This run uses the IHP SG13G2 PDK with a modified .lib file. The gates' delay, capacitance and power values were changed, so the results differ from those of the original IHP SG13G2. The other PDK files (.lef, .gds, wire RC) are unchanged.

**src/rtl/spi_pkg.sv**
```systemverilog
// spi_pkg: shared SPI word width, counter sizing and the transmit-queue FSM
// state encoding used by spi_tx_queue and the neighbouring SPI benches.
package spi_pkg;

  // Width of one SPI word as seen by the downstream master.
  localparam int unsigned SPI_DW = 12;

  // Timeout and gap counters both cover 0..255.
  localparam int unsigned CNT_W = 8;

  typedef logic [SPI_DW-1:0] spi_word_t;
  typedef logic [CNT_W-1:0]  spi_cnt_t;

  // Launch/handshake FSM states of the transmit queue.
  typedef enum logic [1:0] {
    ST_IDLE       = 2'd0,  // waiting for a queued word
    ST_WAIT_START = 2'd1,  // word launched, waiting for cs to fall
    ST_WAIT_END   = 2'd2,  // transfer running, waiting for cs to rise
    ST_GAP        = 2'd3   // enforced idle time between transfers
  } spi_state_e;

  // Terminal count for a counter that must span 'cycles' clock cycles,
  // counting 0 .. cycles-1. A zero-length span maps to 0 and the caller
  // is expected to bypass the counter in that case.
  function automatic spi_cnt_t cnt_last(input int unsigned cycles);
    if (cycles == 0) begin
      return '0;
    end
    return CNT_W'(cycles - 1);
  endfunction

endpackage

```
**src/rtl/spi_tx_fifo.sv**
```systemverilog
// spi_tx_fifo: synchronous word FIFO for the SPI transmit queue.
// Holds storage, wrapping read/write pointers and the occupancy count.
// A push is refused while full even if a pop happens on the same edge, and
// there is no bypass: a word written on edge N is readable from edge N on,
// so the consumer can pop it at edge N+1 at the earliest.
module spi_tx_fifo
  import spi_pkg::*;
#(
  parameter int unsigned DEPTH = 8
) (
  input  logic                     clk,
  input  logic                     rst,
  input  logic                     push_i,
  input  spi_word_t                wr_data_i,
  input  logic                     pop_i,
  output spi_word_t                rd_data_o,
  output logic [$clog2(DEPTH):0]   level_o,
  output logic                     full_o,
  output logic                     empty_o
);

  localparam int unsigned AW = $clog2(DEPTH);
  localparam int unsigned LW = AW + 1;

  spi_word_t        mem_q [DEPTH];
  logic [AW-1:0]    wr_ptr_q, wr_ptr_d;
  logic [AW-1:0]    rd_ptr_q, rd_ptr_d;
  logic [LW-1:0]    level_q,  level_d;
  logic             push_ok;
  logic             pop_ok;

  // Full/empty come straight from the registered level, so the ready seen
  // by the producer never depends on what the consumer does this cycle.
  assign full_o    = (level_q == LW'(DEPTH));
  assign empty_o   = (level_q == '0);
  assign push_ok   = push_i && !full_o;
  assign pop_ok    = pop_i && !empty_o;
  assign rd_data_o = mem_q[rd_ptr_q];
  assign level_o   = level_q;

  // Next-state for pointers and level; pointers wrap naturally at DEPTH.
  always_comb begin
    // NOTE: every _d starts from its _q so no path leaves it unassigned,
    // which keeps this block free of inferred latches.
    wr_ptr_d = wr_ptr_q;
    rd_ptr_d = rd_ptr_q;
    level_d  = level_q;

    if (push_ok) begin
      wr_ptr_d = wr_ptr_q + 1'b1;
    end
    if (pop_ok) begin
      rd_ptr_d = rd_ptr_q + 1'b1;
    end

    unique case ({push_ok, pop_ok})
      2'b10:   level_d = level_q + 1'b1;
      2'b01:   level_d = level_q - 1'b1;
      default: level_d = level_q;
    endcase
  end

  // Pointer and level registers with synchronous reset.
  always_ff @(posedge clk) begin
    // NOTE: sequential state uses non-blocking assignments so every register
    // updates from pre-edge values regardless of statement order.
    if (rst) begin
      wr_ptr_q <= '0;
      rd_ptr_q <= '0;
      level_q  <= '0;
    end else begin
      wr_ptr_q <= wr_ptr_d;
      rd_ptr_q <= rd_ptr_d;
      level_q  <= level_d;
    end
  end

  // Word storage, written on accepted pushes only.
  always_ff @(posedge clk) begin
    // NOTE: storage is deliberately not reset; only locations between the
    // pointers are ever read, and those were written after reset.
    if (push_ok) begin
      mem_q[wr_ptr_q] <= wr_data_i;
    end
  end

endmodule

```
**src/rtl/spi_tx_queue.sv**
```systemverilog
// spi_tx_queue: buffers 12-bit words from a valid/ready producer and hands
// them one at a time to a downstream SPI master. Each word is launched with a
// one-cycle newd strobe and held on din until the master has finished
// (cs low then high again) and an idle gap has elapsed. If the master never
// drops cs, the launch is abandoned after TIMEOUT cycles and err_timeout
// pulses once.
module spi_tx_queue
  import spi_pkg::*;
#(
  parameter int unsigned DEPTH      = 8,
  parameter int unsigned GAP_CYCLES = 4,
  parameter int unsigned TIMEOUT    = 15
) (
  input  logic                     clk,
  input  logic                     rst,
  input  logic                     s_valid,
  input  logic [SPI_DW-1:0]        s_data,
  output logic                     s_ready,
  input  logic                     cs,
  output logic                     newd,
  output logic [SPI_DW-1:0]        din,
  output logic [$clog2(DEPTH):0]   level,
  output logic                     busy,
  output logic                     err_timeout
);

  // Terminal counts for the WAIT_START timeout and the inter-transfer gap.
  localparam spi_cnt_t TMO_LAST = cnt_last(TIMEOUT);
  localparam spi_cnt_t GAP_LAST = cnt_last(GAP_CYCLES);

  spi_state_e  state_q;
  spi_word_t   din_q;
  logic        newd_q;
  logic        err_q;
  spi_cnt_t    tmo_cnt_q;
  spi_cnt_t    gap_cnt_q;

  spi_word_t   head;
  logic        fifo_full;
  logic        fifo_empty;
  logic        pop;

  // A word is taken from the FIFO only in IDLE, on the same edge that the
  // FSM registers it on din and raises newd.
  assign pop = (state_q == ST_IDLE) && !fifo_empty;

  spi_tx_fifo #(
    .DEPTH (DEPTH)
  ) u_fifo (
    .clk       (clk),
    .rst       (rst),
    .push_i    (s_valid),
    .wr_data_i (s_data),
    .pop_i     (pop),
    .rd_data_o (head),
    .level_o   (level),
    .full_o    (fifo_full),
    .empty_o   (fifo_empty)
  );

  assign s_ready     = !fifo_full;
  assign newd        = newd_q;
  assign din         = din_q;
  assign err_timeout = err_q;
  assign busy        = (state_q != ST_IDLE);

  // Launch/handshake FSM with its counters and registered outputs.
  always_ff @(posedge clk) begin
    if (rst) begin
      state_q   <= ST_IDLE;
      din_q     <= '0;
      newd_q    <= 1'b0;
      err_q     <= 1'b0;
      tmo_cnt_q <= '0;
      gap_cnt_q <= '0;
    end else begin
      // Strobes are single-cycle unless a state below re-asserts them.
      newd_q <= 1'b0;
      err_q  <= 1'b0;

      unique case (state_q)
        ST_IDLE: begin
          if (!fifo_empty) begin
            din_q     <= head;
            newd_q    <= 1'b1;
            tmo_cnt_q <= '0;
            state_q   <= ST_WAIT_START;
          end
        end

        ST_WAIT_START: begin
          if (!cs) begin
            tmo_cnt_q <= '0;
            state_q   <= ST_WAIT_END;
          end else if (tmo_cnt_q == TMO_LAST) begin
            // Master never started: drop the word and report it once.
            err_q     <= 1'b1;
            tmo_cnt_q <= '0;
            state_q   <= ST_IDLE;
          end else begin
            tmo_cnt_q <= tmo_cnt_q + 1'b1;
          end
        end

        ST_WAIT_END: begin
          if (cs) begin
            gap_cnt_q <= '0;
            state_q   <= (GAP_CYCLES == 0) ? ST_IDLE : ST_GAP;
          end
        end

        ST_GAP: begin
          if (gap_cnt_q == GAP_LAST) begin
            gap_cnt_q <= '0;
            state_q   <= ST_IDLE;
          end else begin
            gap_cnt_q <= gap_cnt_q + 1'b1;
          end
        end

        default: begin
          state_q <= ST_IDLE;
        end
      endcase
    end
  end

endmodule

```
**config.mk**
```make
export PLATFORM = ihp-sg13g2
export DESIGN_NAME = spi_tx_queue
export DESIGN_NICKNAME = d
export VERILOG_FILES = /design/src/rtl/spi_pkg.sv /design/src/rtl/spi_tx_fifo.sv /design/src/rtl/spi_tx_queue.sv
export SDC_FILE = /design/constraint.sdc
export NUM_CORES = 1
export LEC_CHECK = 0
export ABC_CLOCK_PERIOD_IN_PS = 2400
export BUFFER_PORTS_ARGS = -buffer_cell sg13g2_buf_2
export CAP_MARGIN = 20
export CORE_MARGIN = 20
export CORE_UTILIZATION = 45
export DETAILED_ROUTE_END_ITERATION = 16
export GPL_ROUTABILITY_DRIVEN = 0
export LIB_FILES = /design/modified/sg13g2_stdcell_typ_1p20V_25C.lib
export PLACE_DENSITY = 0.66
export RECOVER_POWER = 25
export SYNTH_ARGS = -nofsm -noshare
export SYNTH_HDL_FRONTEND = slang
export SYNTH_SLANG_ARGS = --single-unit
```
**constraint.sdc**
```tcl
create_clock -name clk -period 2.4 [get_ports clk]
set_clock_uncertainty 0.1 [all_clocks]
set_input_delay 0.12 -clock clk [delete_from_list [all_inputs] [get_ports clk]]
set_output_delay 0.12 -clock clk [all_outputs]
set_load 0.01 [all_outputs]
```
**ihp-sg13g2_excerpts/config.mk**
```make
# Excerpt of ihp-sg13g2/config.mk
# A value set with ?= is a default, which the design's own settings replace.
export DONT_USE_CELLS += \
sg13g2_lgcp_1 \
sg13g2_sighold \
sg13g2_slgcp_1 \
sg13g2_dfrbp_2
export MIN_ROUTING_LAYER    ?= Metal2
export MAX_ROUTING_LAYER    ?= Metal5
```
**ihp-sg13g2_excerpts/tech.lef**
```lef
# Excerpt of ihp-sg13g2/lef/sg13g2_tech.lef
LAYER Metal2
  TYPE ROUTING ;
  DIRECTION VERTICAL ;
  PITCH 0.48 ;
  WIDTH 0.20 ;
END Metal2
LAYER Metal3
  TYPE ROUTING ;
  DIRECTION HORIZONTAL ;
  PITCH 0.42 ;
  WIDTH 0.20 ;
END Metal3
LAYER Metal4
  TYPE ROUTING ;
  DIRECTION VERTICAL ;
  PITCH 0.48 ;
  WIDTH 0.20 ;
END Metal4
LAYER Metal5
  TYPE ROUTING ;
  DIRECTION HORIZONTAL ;
  PITCH 0.42 ;
  WIDTH 0.20 ;
END Metal5
# Excerpt of ihp-sg13g2/lef/sg13g2_stdcell.lef
SITE CoreSite
  CLASS CORE ;
  SIZE 0.48 BY 3.78 ;
END CoreSite
```
**ihp-sg13g2_excerpts/setRC.tcl**
```tcl
# Excerpt of ihp-sg13g2/setRC.tcl
# kohm/um and pF/um, for estimates until the routed wires are extracted.
set_layer_rc -layer Metal2 -resistance 2.53519E-03 -capacitance 1.69121E-04
set_layer_rc -layer Metal3 -resistance 1.54329E-03 -capacitance 1.82832E-04
set_layer_rc -layer Metal4 -resistance 6.31424E-04 -capacitance 1.66454E-04
set_layer_rc -layer Metal5 -resistance 6.84051E-04 -capacitance 8.57431E-05
set_wire_rc -signal -resistance 2.07259E-03 -capacitance 1.73072E-04
set_wire_rc -clock -resistance 2.48603E-03 -capacitance 1.44812E-04
```
**ihp-sg13g2_excerpts/modified/cells.lib**
```liberty
/* modified .lib: these are not the original PDK's values */
/* Excerpt of the modified library that the flow read. Cells: for some kinds of gate, the type with
   the most total area after synthesis (run 1). It also covers part of the worst setup path after
   layout (run 1). Delay tables are given for some arcs of that path, cut to the rows and columns
   near its slews and loads. Where several tables fit an arc's edges, the slowest sets its delay;
   tables that set no delay on this path are left out. The other tables are samples, cut to their
   first index points. Other cells, attributes and tables are omitted. */
/* /design/modified/sg13g2_stdcell_typ_1p20V_25C.lib (modified) */
library (sg13g2_stdcell_typ_1p20V_25C) {
  delay_model : table_lookup;
  capacitive_load_unit (1,pf);
  leakage_power_unit : "1pW";
  time_unit : "1ns";
  voltage_unit : "1V";
  nom_voltage : 1.2;
  power_lut_template (POWER_7x7ds1) {
    variable_1 : input_transition_time;
    variable_2 : total_output_net_capacitance;
  }
  lu_table_template (TIMING_DELAY_7x7ds1) {
    variable_1 : input_net_transition;
    variable_2 : total_output_net_capacitance;
  }
  power_lut_template (passive_POWER_7x1ds1) {
    variable_1 : input_transition_time;
  }
  cell (sg13g2_a21oi_1) {
    area : 9.072;
    cell_leakage_power : 111.043;
    pin (Y) {
      direction : "output";
      function : "!((A1*A2)+B1)";
      max_capacitance : 0.3;
      internal_power () {
        related_pin : "B1";
        rise_power (POWER_7x7ds1) {
          index_1 ("0.0186, 0.0966, 0.174");
          index_2 ("0.001, 0.0234, 0.039");
          values ( \
            "0.0025355, 0.00304138, 0.00299471", \
            "0.00246829, 0.00276001, 0.00281431", \
            "0.0026424, 0.00267346, 0.00274074" \
          );
        }
      }
    }
    pin (A1) {
      direction : "input";
      capacitance : 0.00253169;
    }
    pin (A2) {
      direction : "input";
      capacitance : 0.00256157;
    }
    pin (B1) {
      direction : "input";
      capacitance : 0.00241776;
    }
  }
  cell (sg13g2_a21oi_2) {
    area : 14.5152;
    pin (Y) {
      direction : "output";
      function : "!((A1*A2)+B1)";
      max_capacitance : 0.6;
      timing () {
        related_pin : "A2";
        timing_sense : negative_unate;
        timing_type : combinational;
        cell_rise (TIMING_DELAY_7x7ds1) {
          index_1 ("0.0186, 0.0966");
          index_2 ("0.001, 0.0468");
          values ( \
            "0.078023, 0.284156", \
            "0.120179, 0.33485" \
          );
        }
      }
    }
    pin (A1) {
      direction : "input";
      capacitance : 0.00488295;
    }
    pin (A2) {
      direction : "input";
      capacitance : 0.00510744;
    }
    pin (B1) {
      direction : "input";
      capacitance : 0.00473769;
    }
  }
  cell (sg13g2_and2_1) {
    area : 9.072;
    cell_leakage_power : 152.747;
    pin (X) {
      direction : "output";
      function : "(A*B)";
      max_capacitance : 0.3;
      timing () {
        related_pin : "A";
        timing_sense : positive_unate;
        timing_type : combinational;
        cell_rise (TIMING_DELAY_7x7ds1) {
          index_1 ("0.0186, 0.0966");
          index_2 ("0.001, 0.0234");
          values ( \
            "0.0888387, 0.18101", \
            "0.131973, 0.225448" \
          );
        }
      }
    }
    pin (A) {
      direction : "input";
      capacitance : 0.00294937;
    }
    pin (B) {
      direction : "input";
      capacitance : 0.0029419;
    }
  }
  cell (sg13g2_buf_1) {
    area : 7.2576;
    cell_leakage_power : 95.9758;
    pin (X) {
      direction : "output";
      function : "A";
      max_capacitance : 0.3;
    }
    pin (A) {
      direction : "input";
      capacitance : 0.00237656;
    }
  }
  cell (sg13g2_buf_2) {
    area : 9.072;
    pin (X) {
      direction : "output";
      function : "A";
      max_capacitance : 0.6;
      timing () {
        related_pin : "A";
        timing_sense : positive_unate;
        timing_type : combinational;
        cell_fall (TIMING_DELAY_7x7ds1) {
          index_1 ("0.3294, 0.6408, 1.263");
          index_2 ("0.078, 0.1296, 0.216");
          values ( \
            "0.399838, 0.488186, 0.635558", \
            "0.484866, 0.57219, 0.718274", \
            "0.594585, 0.68206, 0.82844" \
          );
        }
      }
    }
    pin (A) {
      direction : "input";
      capacitance : 0.00275022;
    }
  }
  cell (sg13g2_dfrbpq_1) {
    area : 48.9888;
    cell_leakage_power : 750.459;
    pin (Q) {
      direction : "output";
      function : "IQ";
      max_capacitance : 0.3;
      timing () {
        related_pin : "CLK";
        timing_sense : non_unate;
        timing_type : rising_edge;
        cell_fall (TIMING_DELAY_7x7ds1) {
          index_1 ("0.0186, 0.0966, 0.174");
          index_2 ("0.0234, 0.039");
          values ( \
            "0.365957, 0.426529", \
            "0.431993, 0.492805", \
            "0.476187, 0.536933" \
          );
        }
      }
    }
    pin (CLK) {
      direction : "input";
      capacitance : 0.00249271;
      internal_power () {
        rise_power (passive_POWER_7x1ds1) {
          index_1 ("0.0186, 0.0966");
          values ( \
            "0.0170121, 0.0164172" \
          );
        }
      }
    }
    pin (D) {
      direction : "input";
      capacitance : 0.00127766;
    }
    pin (RESET_B) {
      direction : "input";
      capacitance : 0.00457799;
    }
    ff (IQ,IQN) {
      clear : "RESET_B'";
      clocked_on : "CLK";
      next_state : "D";
    }
  }
  cell (sg13g2_inv_1) {
    area : 5.4432;
    cell_leakage_power : 70.5636;
    pin (Y) {
      direction : "output";
      function : "!(A)";
      max_capacitance : 0.3;
      timing () {
        related_pin : "A";
        timing_sense : negative_unate;
        timing_type : combinational;
        cell_rise (TIMING_DELAY_7x7ds1) {
          index_1 ("0.0186, 0.0966, 0.174");
          index_2 ("0.001, 0.0234, 0.039");
          values ( \
            "0.0335205, 0.138382, 0.208863", \
            "0.0649284, 0.207628, 0.280917", \
            "0.0806187, 0.262479, 0.344316" \
          );
        }
      }
    }
    pin (A) {
      direction : "input";
      capacitance : 0.0028101;
    }
  }
  cell (sg13g2_mux2_1) {
    area : 18.144;
    cell_leakage_power : 273.436;
    pin (X) {
      direction : "output";
      function : "(!S*A0)+(S*A1)";
      max_capacitance : 0.3;
      timing () {
        related_pin : "S";
        timing_sense : negative_unate;
        timing_type : combinational;
        when : "(A0 * !A1)";
        cell_rise (TIMING_DELAY_7x7ds1) {
          index_1 ("0.174, 0.3294, 0.6408");
          index_2 ("0.001, 0.0234, 0.039");
          values ( \
            "0.217053, 0.305783, 0.361614", \
            "0.254679, 0.343491, 0.399401", \
            "0.306708, 0.395825, 0.451743" \
          );
        }
      }
      internal_power () {
        related_pin : "S";
        rise_power (POWER_7x7ds1) {
          index_1 ("0.0186, 0.0966, 0.174");
          index_2 ("0.001, 0.0234");
          values ( \
            "0.0114367, 0.0119163", \
            "0.0113216, 0.0117769", \
            "0.0112823, 0.0116484" \
          );
        }
      }
    }
    pin (A0) {
      direction : "input";
      capacitance : 0.00308641;
    }
    pin (A1) {
      direction : "input";
      capacitance : 0.00320192;
    }
    pin (S) {
      direction : "input";
      capacitance : 0.00560584;
    }
  }
  cell (sg13g2_nand4_1) {
    area : 10.8864;
    cell_leakage_power : 103.476;
    pin (Y) {
      direction : "output";
      function : "!(A*B*C*D)";
      max_capacitance : 0.3;
      timing () {
        related_pin : "D";
        timing_sense : negative_unate;
        timing_type : combinational;
        cell_fall (TIMING_DELAY_7x7ds1) {
          index_1 ("0.174, 0.3294");
          index_2 ("0.001, 0.0234");
          values ( \
            "0.24794, 0.614335", \
            "0.29888, 0.693869" \
          );
        }
      }
    }
    pin (A) {
      direction : "input";
      capacitance : 0.00301458;
    }
    pin (B) {
      direction : "input";
      capacitance : 0.00316086;
    }
    pin (C) {
      direction : "input";
      capacitance : 0.00318052;
    }
    pin (D) {
      direction : "input";
      capacitance : 0.00314931;
    }
  }
  cell (sg13g2_nor2b_1) {
    area : 9.072;
    cell_leakage_power : 104.206;
    pin (Y) {
      direction : "output";
      function : "!(A+!B_N)";
      max_capacitance : 0.3;
    }
    pin (A) {
      direction : "input";
      capacitance : 0.00342047;
    }
    pin (B_N) {
      direction : "input";
      capacitance : 0.00265114;
    }
  }
  cell (sg13g2_nor2b_2) {
    area : 12.7008;
    pin (Y) {
      direction : "output";
      function : "!(A+!B_N)";
      max_capacitance : 0.6;
      timing () {
        related_pin : "B_N";
        timing_sense : positive_unate;
        timing_type : combinational;
        cell_fall (TIMING_DELAY_7x7ds1) {
          index_1 ("0.0966, 0.174, 0.3294");
          index_2 ("0.001, 0.0468, 0.078");
          values ( \
            "0.134618, 0.211197, 0.256806", \
            "0.165667, 0.244005, 0.289728", \
            "0.210439, 0.292567, 0.338418" \
          );
        }
      }
    }
    pin (A) {
      direction : "input";
      capacitance : 0.00663583;
    }
    pin (B_N) {
      direction : "input";
      capacitance : 0.00313615;
    }
  }
  cell (sg13g2_o21ai_1) {
    area : 9.072;
    cell_leakage_power : 134.238;
    pin (Y) {
      direction : "output";
      function : "!((A1+A2)*B1)";
      max_capacitance : 0.3;
      timing () {
        related_pin : "A1";
        timing_sense : negative_unate;
        timing_type : combinational;
        cell_rise (TIMING_DELAY_7x7ds1) {
          index_1 ("0.0186, 0.0966, 0.174");
          index_2 ("0.001, 0.0234, 0.039");
          values ( \
            "0.0768677, 0.257171, 0.380632", \
            "0.109651, 0.294437, 0.418223", \
            "0.130967, 0.32633, 0.450569" \
          );
        }
      }
    }
    pin (A1) {
      direction : "input";
      capacitance : 0.00276467;
    }
    pin (A2) {
      direction : "input";
      capacitance : 0.00273929;
    }
    pin (B1) {
      direction : "input";
      capacitance : 0.0026319;
    }
  }
  cell (sg13g2_or2_1) {
    area : 9.072;
    cell_leakage_power : 82.7244;
    pin (X) {
      direction : "output";
      function : "(A+B)";
      max_capacitance : 0.3;
      timing () {
        related_pin : "A";
        timing_sense : positive_unate;
        timing_type : combinational;
        cell_rise (TIMING_DELAY_7x7ds1) {
          index_1 ("0.0186, 0.0966, 0.174");
          index_2 ("0.001, 0.0234");
          values ( \
            "0.112733, 0.244682", \
            "0.187061, 0.320056", \
            "0.234994, 0.369728" \
          );
        }
      }
    }
    pin (A) {
      direction : "input";
      capacitance : 0.00222187;
    }
    pin (B) {
      direction : "input";
      capacitance : 0.00206741;
    }
  }
  cell (sg13g2_tiehi) {
    area : 7.2576;
    cell_leakage_power : 60.9694;
    pin (L_HI) {
      direction : "output";
      function : "1";
    }
  }
  cell (sg13g2_xnor2_1) {
    area : 14.5152;
    cell_leakage_power : 177.238;
    pin (Y) {
      direction : "output";
      function : "!(A^B)";
      max_capacitance : 0.3;
      timing () {
        related_pin : "A";
        timing_sense : non_unate;
        timing_type : combinational;
        cell_rise (TIMING_DELAY_7x7ds1) {
          index_1 ("0.0186, 0.0966, 0.174");
          index_2 ("0.001, 0.0234");
          values ( \
            "0.0592917, 0.203192", \
            "0.0893122, 0.238255", \
            "0.107961, 0.26854" \
          );
        }
      }
    }
    pin (A) {
      direction : "input";
      capacitance : 0.00539692;
    }
    pin (B) {
      direction : "input";
      capacitance : 0.00488478;
    }
  }
}
```
# results with the modified .lib
Use of the excerpt's cells after synthesis (run 1)
{ "synth_cells_by_type": {"columns": ["cell", "count", "area_um2"], "rows": [
  ["dfrbpq_1", 138, 6760.5],
  ["mux2_1", 99, 1796.3],
  ["a21oi_1", 33, 299.4],
  ["o21ai_1", 27, 244.9],
  ["buf_1", 31, 225.0],
  ["nor2b_1", 18, 163.3],
  ["buf_2", 13, 117.9],
  ["xnor2_1", 8, 116.1],
  ["nand4_1", 10, 108.9],
  ["inv_1", 19, 103.4],
  ["or2_1", 5, 45.4],
  ["and2_1", 2, 18.1],
  ["a21oi_2", 1, 14.5],
  ["nor2b_2", 1, 12.7],
  ["tiehi", 1, 7.3],
  ["types not in the excerpt (19)", 124, 2033.7],
  ["all cells", 530, 12067.3]
]} }

Worst setup path after layout (run 1), arc by arc
With extracted wires. A load is pins plus wire; the timer also models wire resistance, so a delay can differ from the table's value at that load.
{ "layout_launch": {"kind": "flip-flop to flip-flop", "launch_clock_arrival_ns": 0.6214} }
{ "layout_path_arcs": {"columns": ["cell", "pins", "edge_in_out", "wire_delay_in_ns", "input_slew_ns", "fanout", "load_pF", "arc_delay_ns"], "rows": [
  ["dfrbpq_1", "CLK -> Q", "rise -> fall", 0.0000, 0.0358, 7, 0.0265, 0.3923],
  ["nor2b_2", "B_N -> Y", "fall -> fall", 0.0003, 0.1519, 3, 0.0130, 0.1772],
  ["a21oi_2", "A2 -> Y", "fall -> rise", 0.0001, 0.0706, 5, 0.0240, 0.2123],
  ["nand4_1", "D -> Y", "rise -> fall", 0.0005, 0.1961, 2, 0.0130, 0.4530],
  ["buf_2", "A -> X", "fall -> fall", 0.0002, 0.3862, 8, 0.0872, 0.4302],
  ["mux2_1", "S -> X", "fall -> rise", 0.0014, 0.2223, 1, 0.0035, 0.2385]
]} }
{ "layout_capture": {"arrival_time_ns": 2.5275, "required_ns": 2.7127, "path_slack_ns": 0.1852} }

# results with the modified .lib
==> impl_metrics.py, run 1 <==
metrics = {
    "status": {
        "status": "complete, but fails checks",
        "violations": "fanout limit",
    },
    "die": {
        "core.rowCount": 42,
        "fp.dieW_um": 204,
        "start_util_pct": 46.6,
        "coreArea_um2": 25900,
        "chipHeight_um": 204,
        "dieArea_um2": 41500,
        "taps": 0,
        "io_pins": 36,
    },
    "timing": {
        "tightestPinTransition_ps": 443,
        "finalSetupViolCount": 0,
        "slew_viol_final": 0,
        "grt_setup_unrepaired": "false",
        "fanout_violations": 1,
        "finalSetupTns_ps": 0,
        "slew_headroom_pct": 82.3,
        "finalHoldViolCount": 0,
        "fmax_ghz": 0.452,
        "min_period_ps": 2210,
        "post-route-period-util_pct": 92.3,
    },
    "critical_path": {
        "cpLargestDelayFamily": "simple AND/OR/NAND/NOR gates",
        "end_kind": "flop",
        "worst_path_max_delay_cell": "nand4_1",
        "worstSetupPathType": "reg2reg",
        "cp_num_buf_inv": 1,
        "arrival_ps": 2530,
        "crit_path_start_kind": "flop",
        "path_max_fanout": 8,
        "crit_path_cell_trace": "nor2b_2 -> a21oi_2 -> nand4_1 -> buf_2 -> mux2_1",
        "critPathMaxStageDelay_ps": 450,
        "required_ps": 2710,
    },
    "power_and_ir_drop": {
        "p_leak_nw": 841,
        "powerDensity_nw_per_um2": 680,
        "peakVddDrop_mv": 9.44,
    },
    "global_routing": {
        "grt_pass1_vias": 4690,
        "grt_usage_pct": 6.61,
        "antenna_found_initial": 0,
        "grt_start_max_net_pins": 17,
        "gr-total-overflow": 0,
        "grt_pass1_wl_mm": 31.6,
    },
    "cts": {
        "clock_latency_ps": 630,
        "cts_made_buffers": 49,
        "root_buffer": "buf_8",
        "cts.hold.buffers_added": 15,
        "path_clk_slew_ps": 40,
        "cts_sinks": 138,
        "postCtsSetupBuffers": 0,
        "cts_tree": "built",
        "ctsResizeCount": 0,
        "h-tree-depth": 5,
        "cts_max_path_buffers": 3,
    },
    "place": {
        "place_inst": 699,
        "hpwlAfterDp_mm": 14.8,
        "io_buffers": 35,
        "detailed_place.area_um2": 13200,
    },
    "cells_and_area": {
        "drive_above_1_share_pct": 11.6,
        "final_nets": 781,
        "finish.utilization_pct": 58.1,
        "stdcell_area_um2": 15000,
        "final_cells": 773,
        "area_growth_pct": 24.6,
        "multiInputGateArea_um2": 4660,
        "antenna-diode-count": 0,
        "final-seq-area_um2": 6760,
        "fill_cells": 1304,
    },
    "routing": {
        "route.detailed.drc": 0,
        "drt_iter0_markers": 152,
        "firstDrtPassIters": 4,
        "wl_per_cell_um": 26.2,
        "final_antenna_net_count": 0,
        "wirelength_mm": 20.2,
        "vias_per_cell": 5.70,
        "vias": 4405,
    },
    "yosys": {
        "synth_area_per_cell_um2": 22.8,
        "syn-cell-area_um2": 12100,
        "ys_seq_area_share_pct": 56.0,
        "yosys_warnings": 1,
        "syn-instance-count": 530,
        "ys_ff_latch": 138,
        "yosys.cell_types.count": 34,
    },
    "flow_run": {
        "maxCapViolations": 0,
    },
    "min_path": {
        "hp-class": "in2reg",
    },
}
==> worst paths after layout <==
path                                          from                  to  cells after the start  slack, ps
worst max-delay path             u_fifo.level_o[3]  u_fifo.mem_q[3][8]                      5        190
worst min register to register  u_fifo.mem_q[4][3]  u_fifo.mem_q[4][3]                      1        430
worst max register to register   u_fifo.level_o[3]  u_fifo.mem_q[3][8]                      5        190
worst min-delay path                           rst                newd                      3        310
==> Yosys cell counts <==
library cell	n	area share (%)
dfrbpq_1	138	56
mux2_1	99	15
a21oi_1	33	2.5
buf_1	31	1.9
o21ai_1	27	2.0
mux4_1	24	7.6
nor2_1	21	1.3
inv_1	19	0.86
nor2b_1	18	1.4
buf_2	13	0.98
nand4_1	10	0.90
nor3_1	10	0.75
nand3_1	8	0.60
xnor2_1	8	0.96
a22oi_1	7	0.63
nand2_1	7	0.42
buf_4	6	0.72
nor4_1	5	0.45
or2_1	5	0.38
buf_8	4	0.78
nand2b_1	4	0.30
nand3b_1	4	0.42
nor2_2	4	0.36
nor4_2	4	0.72
xor2_1	4	0.48
a221oi_1	3	0.36
or3_1	3	0.32
or4_1	3	0.36
a21o_1	2	0.21
and2_1	2	0.15
a21oi_2	1	0.12
and4_1	1	0.12
nor2b_2	1	0.11
tiehi	1	0.060
==> logic make-up after synthesis <==
group	synth area share, %
DFF	56.0
muxes	22.5
and+or+nand+nor	8.98
AOI/OAI and AO/OA	5.83
buffers and inverters	5.20
xor gates and xnor gates	1.44
other	0.0601
==> placed cells by master (no fill, tap or decap), types with 4 or more instances in the layout <==
cell	instances
dfrbpq_1	138
a21oi_1	33
nand3b_1	4
inv_1	19
mux4_1	24
mux2_1	99
nor4_1	5
buf_1	63
xnor2_1	8
buf_8	33
nor2_1	23
buf_2	32
or2_1	5
nor2b_1	18
nand4_1	10
nand2b_1	4
nor3_1	10
nor4_2	4
nand2_1	7
buf_16	16
o21ai_1	27
xor2_1	4
nand3_1	8
a22oi_1	7
dlygate4sd3_1	15
tiehi	138
==> area by class of cell <==
type                    count  area share (%)
flip-flops and latches    138            44.9
multi-input cells         318            31.0
clock buffers              59            10.6
tie cells                 138            6.66
repair buffers            101            6.09
inverters                  19           0.688
==> sequential cells by signal, summed over array words and instances (netlist names) <==
register / flops
din: 12
err_timeout: 1
gap_cnt_q: 8
newd: 1
state_q: 2
tmo_cnt_q: 8
u_fifo.level_o: 4
u_fifo.mem_q: 96
u_fifo.rd_ptr_q: 3
u_fifo.wr_ptr_q: 3
==> power by group <==
part | internal (W) | switching [W] | total, W
clock network | 0.00211 | 0.000826 | 0.00294
logic | 0.000817 | 0.000581 | 0.00140
registers | 0.00571 | 0.000177 | 0.00588
==> routing by layer <==
layer,up-vias,track usage (%),wire length [um]
Metal1,2381,-,-
Metal2,1966,16.9,11500
Metal3,54,10.3,8480
Metal4,4,0.0318,276
Metal5,-,0,15
==> per-stage QoR <==
stage | hold slack, ps | power (W) | worst slack [ps]
floorplan | 313 | 0.00704 | 247
global placement | 369 | 0.00731 | 262
detailed placement | 364 | 0.00735 | 225
CTS | 299 | 0.0103 | 172
global route | 320 | 0.0105 | 23.0
finish | 313 | 0.0102 | 185
==> worst register-to-register path: stages (launching register included) <==
cell and delay [ps]:
dfrbpq_1 390, nor2b_2 180, a21oi_2 210, nand4_1 450, buf_2 430, mux2_1 240
(Power assumes the default switching activity.)
==> run 2: changes to the inputs <==
--- a/config.mk
+++ b/config.mk
@@ -9,11 +9,11 @@
 export BUFFER_PORTS_ARGS = -buffer_cell sg13g2_buf_2
 export CAP_MARGIN = 20
 export CORE_MARGIN = 20
-export CORE_UTILIZATION = 45
+export CORE_UTILIZATION = 50
 export DETAILED_ROUTE_END_ITERATION = 16
 export GPL_ROUTABILITY_DRIVEN = 0
 export LIB_FILES = /design/modified/sg13g2_stdcell_typ_1p20V_25C.lib
-export PLACE_DENSITY = 0.66
+export PLACE_DENSITY = 0.72
 export RECOVER_POWER = 25
 export SYNTH_ARGS = -nofsm -noshare
 export SYNTH_HDL_FRONTEND = slang
==> constraint.sdc (replaced) <==
create_clock -name clk -period 2.4 [get_ports clk]
set_clock_uncertainty 0.1 [all_clocks]
set_input_delay 0.36 -clock clk [delete_from_list [all_inputs] [get_ports clk]]
set_output_delay 0.36 -clock clk [all_outputs]
set_load 0.01 [all_outputs]
# results with the modified .lib
==> impl_metrics.py, run 2 (synthesized netlist as in run 1, its figures left out) <==
metrics = {
    "status": {
        "status": "complete, but fails checks",
        "violations": "fanout limit",
    },
    "critical_path": {
        "crit_path_cell_trace": "nor2b_2 -> a21oi_2 -> nand4_1 -> buf_4 -> buf_4 -> mux2_1",
        "crit_path_start_kind": "flop",
        "reg2reg_slack_ps": 160,
        "cpLargestDelayFamily": "buffers and inverters",
        "cp_num_buf_inv": 2,
        "cp.depth": 6,
        "cp_common_cell": "buf_4",
        "worst_path_max_delay_cell": "dfrbpq_1",
        "worstSetupPathType": "reg2reg",
        "crit_path_end": "u_fifo.mem_q[1][5]",
        "r2r-end": "u_fifo.mem_q[1][5]",
        "arrival_ps": 2540,
        "required_ps": 2710,
        "end_kind": "flop",
        "cp-startpoint": "u_fifo.level_o[3]",
        "r2r_start": "u_fifo.level_o[3]",
        "reg2reg_depth": 6,
        "critPathMaxStageDelay_ps": 430,
        "path_max_fanout": 7,
    },
    "cts": {
        "root_buffer": "buf_8",
        "postCtsSetupBuffers": 0,
        "cts_max_path_buffers": 3,
        "clock_latency_ps": 630,
        "cts_made_buffers": 49,
        "h-tree-depth": 5,
        "cts_sinks": 138,
        "cts_tree": "built",
        "path_clk_slew_ps": 40,
    },
    "timing": {
        "finalSetupViolCount": 0,
        "fmax_ghz": 0.447,
        "slew_headroom_pct": 82.7,
        "slew_viol_final": 0,
        "post-route-period-util_pct": 93.2,
        "tightestPinTransition_ps": 433,
        "finalSetupTns_ps": 0,
        "grt_setup_unrepaired": "false",
        "min_period_ps": 2240,
        "finalHoldViolCount": 0,
        "fanout_violations": 1,
    },
    "global_routing": {
        "grt_pass1_wl_mm": 32.3,
        "grt_pass1_vias": 4741,
        "grt_start_max_net_pins": 17,
        "grt_usage_pct": 7.38,
        "antenna_found_initial": 0,
        "gr-total-overflow": 0,
    },
    "power_and_ir_drop": {
        "peakVddDrop_mv": 12.8,
        "p_switching_w": 0.00159,
        "power.share.switching_pct": 15.5,
        "pwr-share-comb_pct": 13.8,
        "power_frac_seq_pct": 57.5,
        "clockPowerShare_pct": 28.7,
        "p_leak_nw": 687,
        "powerDensity_nw_per_um2": 684,
        "power.internal_w": 0.00864,
        "total_power_w": 0.0102,
    },
    "cells_and_area": {
        "largest-register": "u_fifo.mem_q",
        "largest_register_ffs": 96,
        "final_nets": 771,
        "area_growth_pct": 23.9,
        "drive_above_1_share_pct": 13.1,
        "layout_common_cells": "dfrbpq_1, tiehi, mux2_1, buf_1",
        "antenna-diode-count": 0,
        "fill_cells": 1097,
        "stdcell_area_um2": 14900,
    },
    "routing": {
        "vias": 4447,
        "wl_per_cell_um": 26.7,
        "drt_iter0_markers": 258,
        "route.detailed.drc": 0,
        "vias_per_cell": 5.83,
        "wirelength_mm": 20.3,
        "final_antenna_net_count": 0,
        "firstDrtPassIters": 4,
    },
    "place": {
        "io_buffers": 35,
        "hpwlAfterDp_mm": 14.6,
        "detailed_place.area_um2": 13300,
    },
    "die": {
        "coreArea_um2": 23400,
        "chipHeight_um": 195,
        "fp.dieW_um": 195,
        "taps": 0,
        "dieArea_um2": 38200,
        "start_util_pct": 51.5,
        "core.rowCount": 40,
        "io_pins": 36,
    },
    "min_path": {
        "hp-class": "in2reg",
    },
    "flow_run": {
        "maxCapViolations": 0,
    },
}
## run 2: cell count changes in the layout (fill, tap and decap cells not counted), sizes merged
cell,delta
dlygate4sd3,-10
## run 2: how the worst min path moves through the flow
stage	from	endpoint	slack (ps)	cells after the start
6_report	s_data[3]	u_fifo.mem_q[4][3]	20	2
5_1_grt	s_data[3]	u_fifo.mem_q[7][3]	0.8	2
4_1_cts	s_data[5]	u_fifo.mem_q[3][5]	1	2
3_5_place_dp	u_fifo.mem_q[1][10]	u_fifo.mem_q[1][10]	410	1
3_3_place_gp	u_fifo.mem_q[6][11]	u_fifo.mem_q[6][11]	410	1
2_1_floorplan	tmo_cnt_q[7]	tmo_cnt_q[7]	390	2
## run 2: power groups by stage
stage / clock, W / sequential, W / combinational [W]
after global placement: 0 / 0.00593 / 0.00139
after CTS: 0.00296 / 0.00589 / 0.00143
final: 0.00294 / 0.00589 / 0.00141
after floorplan: 0 / 0.00589 / 0.00115
after global routing: 0.00307 / 0.00593 / 0.00155
after detailed placement: 0 / 0.00595 / 0.00141
## run 2: area by class of cell
type	count	area (um2)	area share (%)
clock buffer	59	1590	10.7
sequential	138	6760	45.2
tie	138	1000	6.70
multi-input combinational	318	4670	31.2
inverter	19	103	0.692
timing repair buffer	91	820	5.49
## run 2: through the flow
step,cells,worst slack (ps),hold WS [ps],util [%]
floorplan,667,247,389,-
global placement,699,220,410,56.7
detailed placement,699,209,411,56.7
CTS,762,163,1.10,63.8
global route,763,37.9,0.782,63.8
finish,763,162,20.8,63.8
## run 2: timing repair
item                                    4_1_cts  5_1_grt
endpoints found under the hold margin         8        5
gates resized for setup                       0        1
hold buffers                                  4        1
endpoints found under the setup margin        0        3
## run 2: worst register-to-register path: cells and delay by family, from the launching register on
kind | cells | stage delay (ps)
buffers and inverters | 2 | 560
AND/OR/NAND/NOR | 2 | 470
flip-flops | 1 | 430
multiplexers | 1 | 250
AO/OA/AOI/OAI | 1 | 220
## run 2: per-layer routing
layer   GRT usage [%]  up-vias  routed length (um)
Metal1              -     2354                   -
Metal4              0        9                 501
Metal2           18.4     1983               10800
Metal3           11.9      101                8970
Metal5              0        -                  20
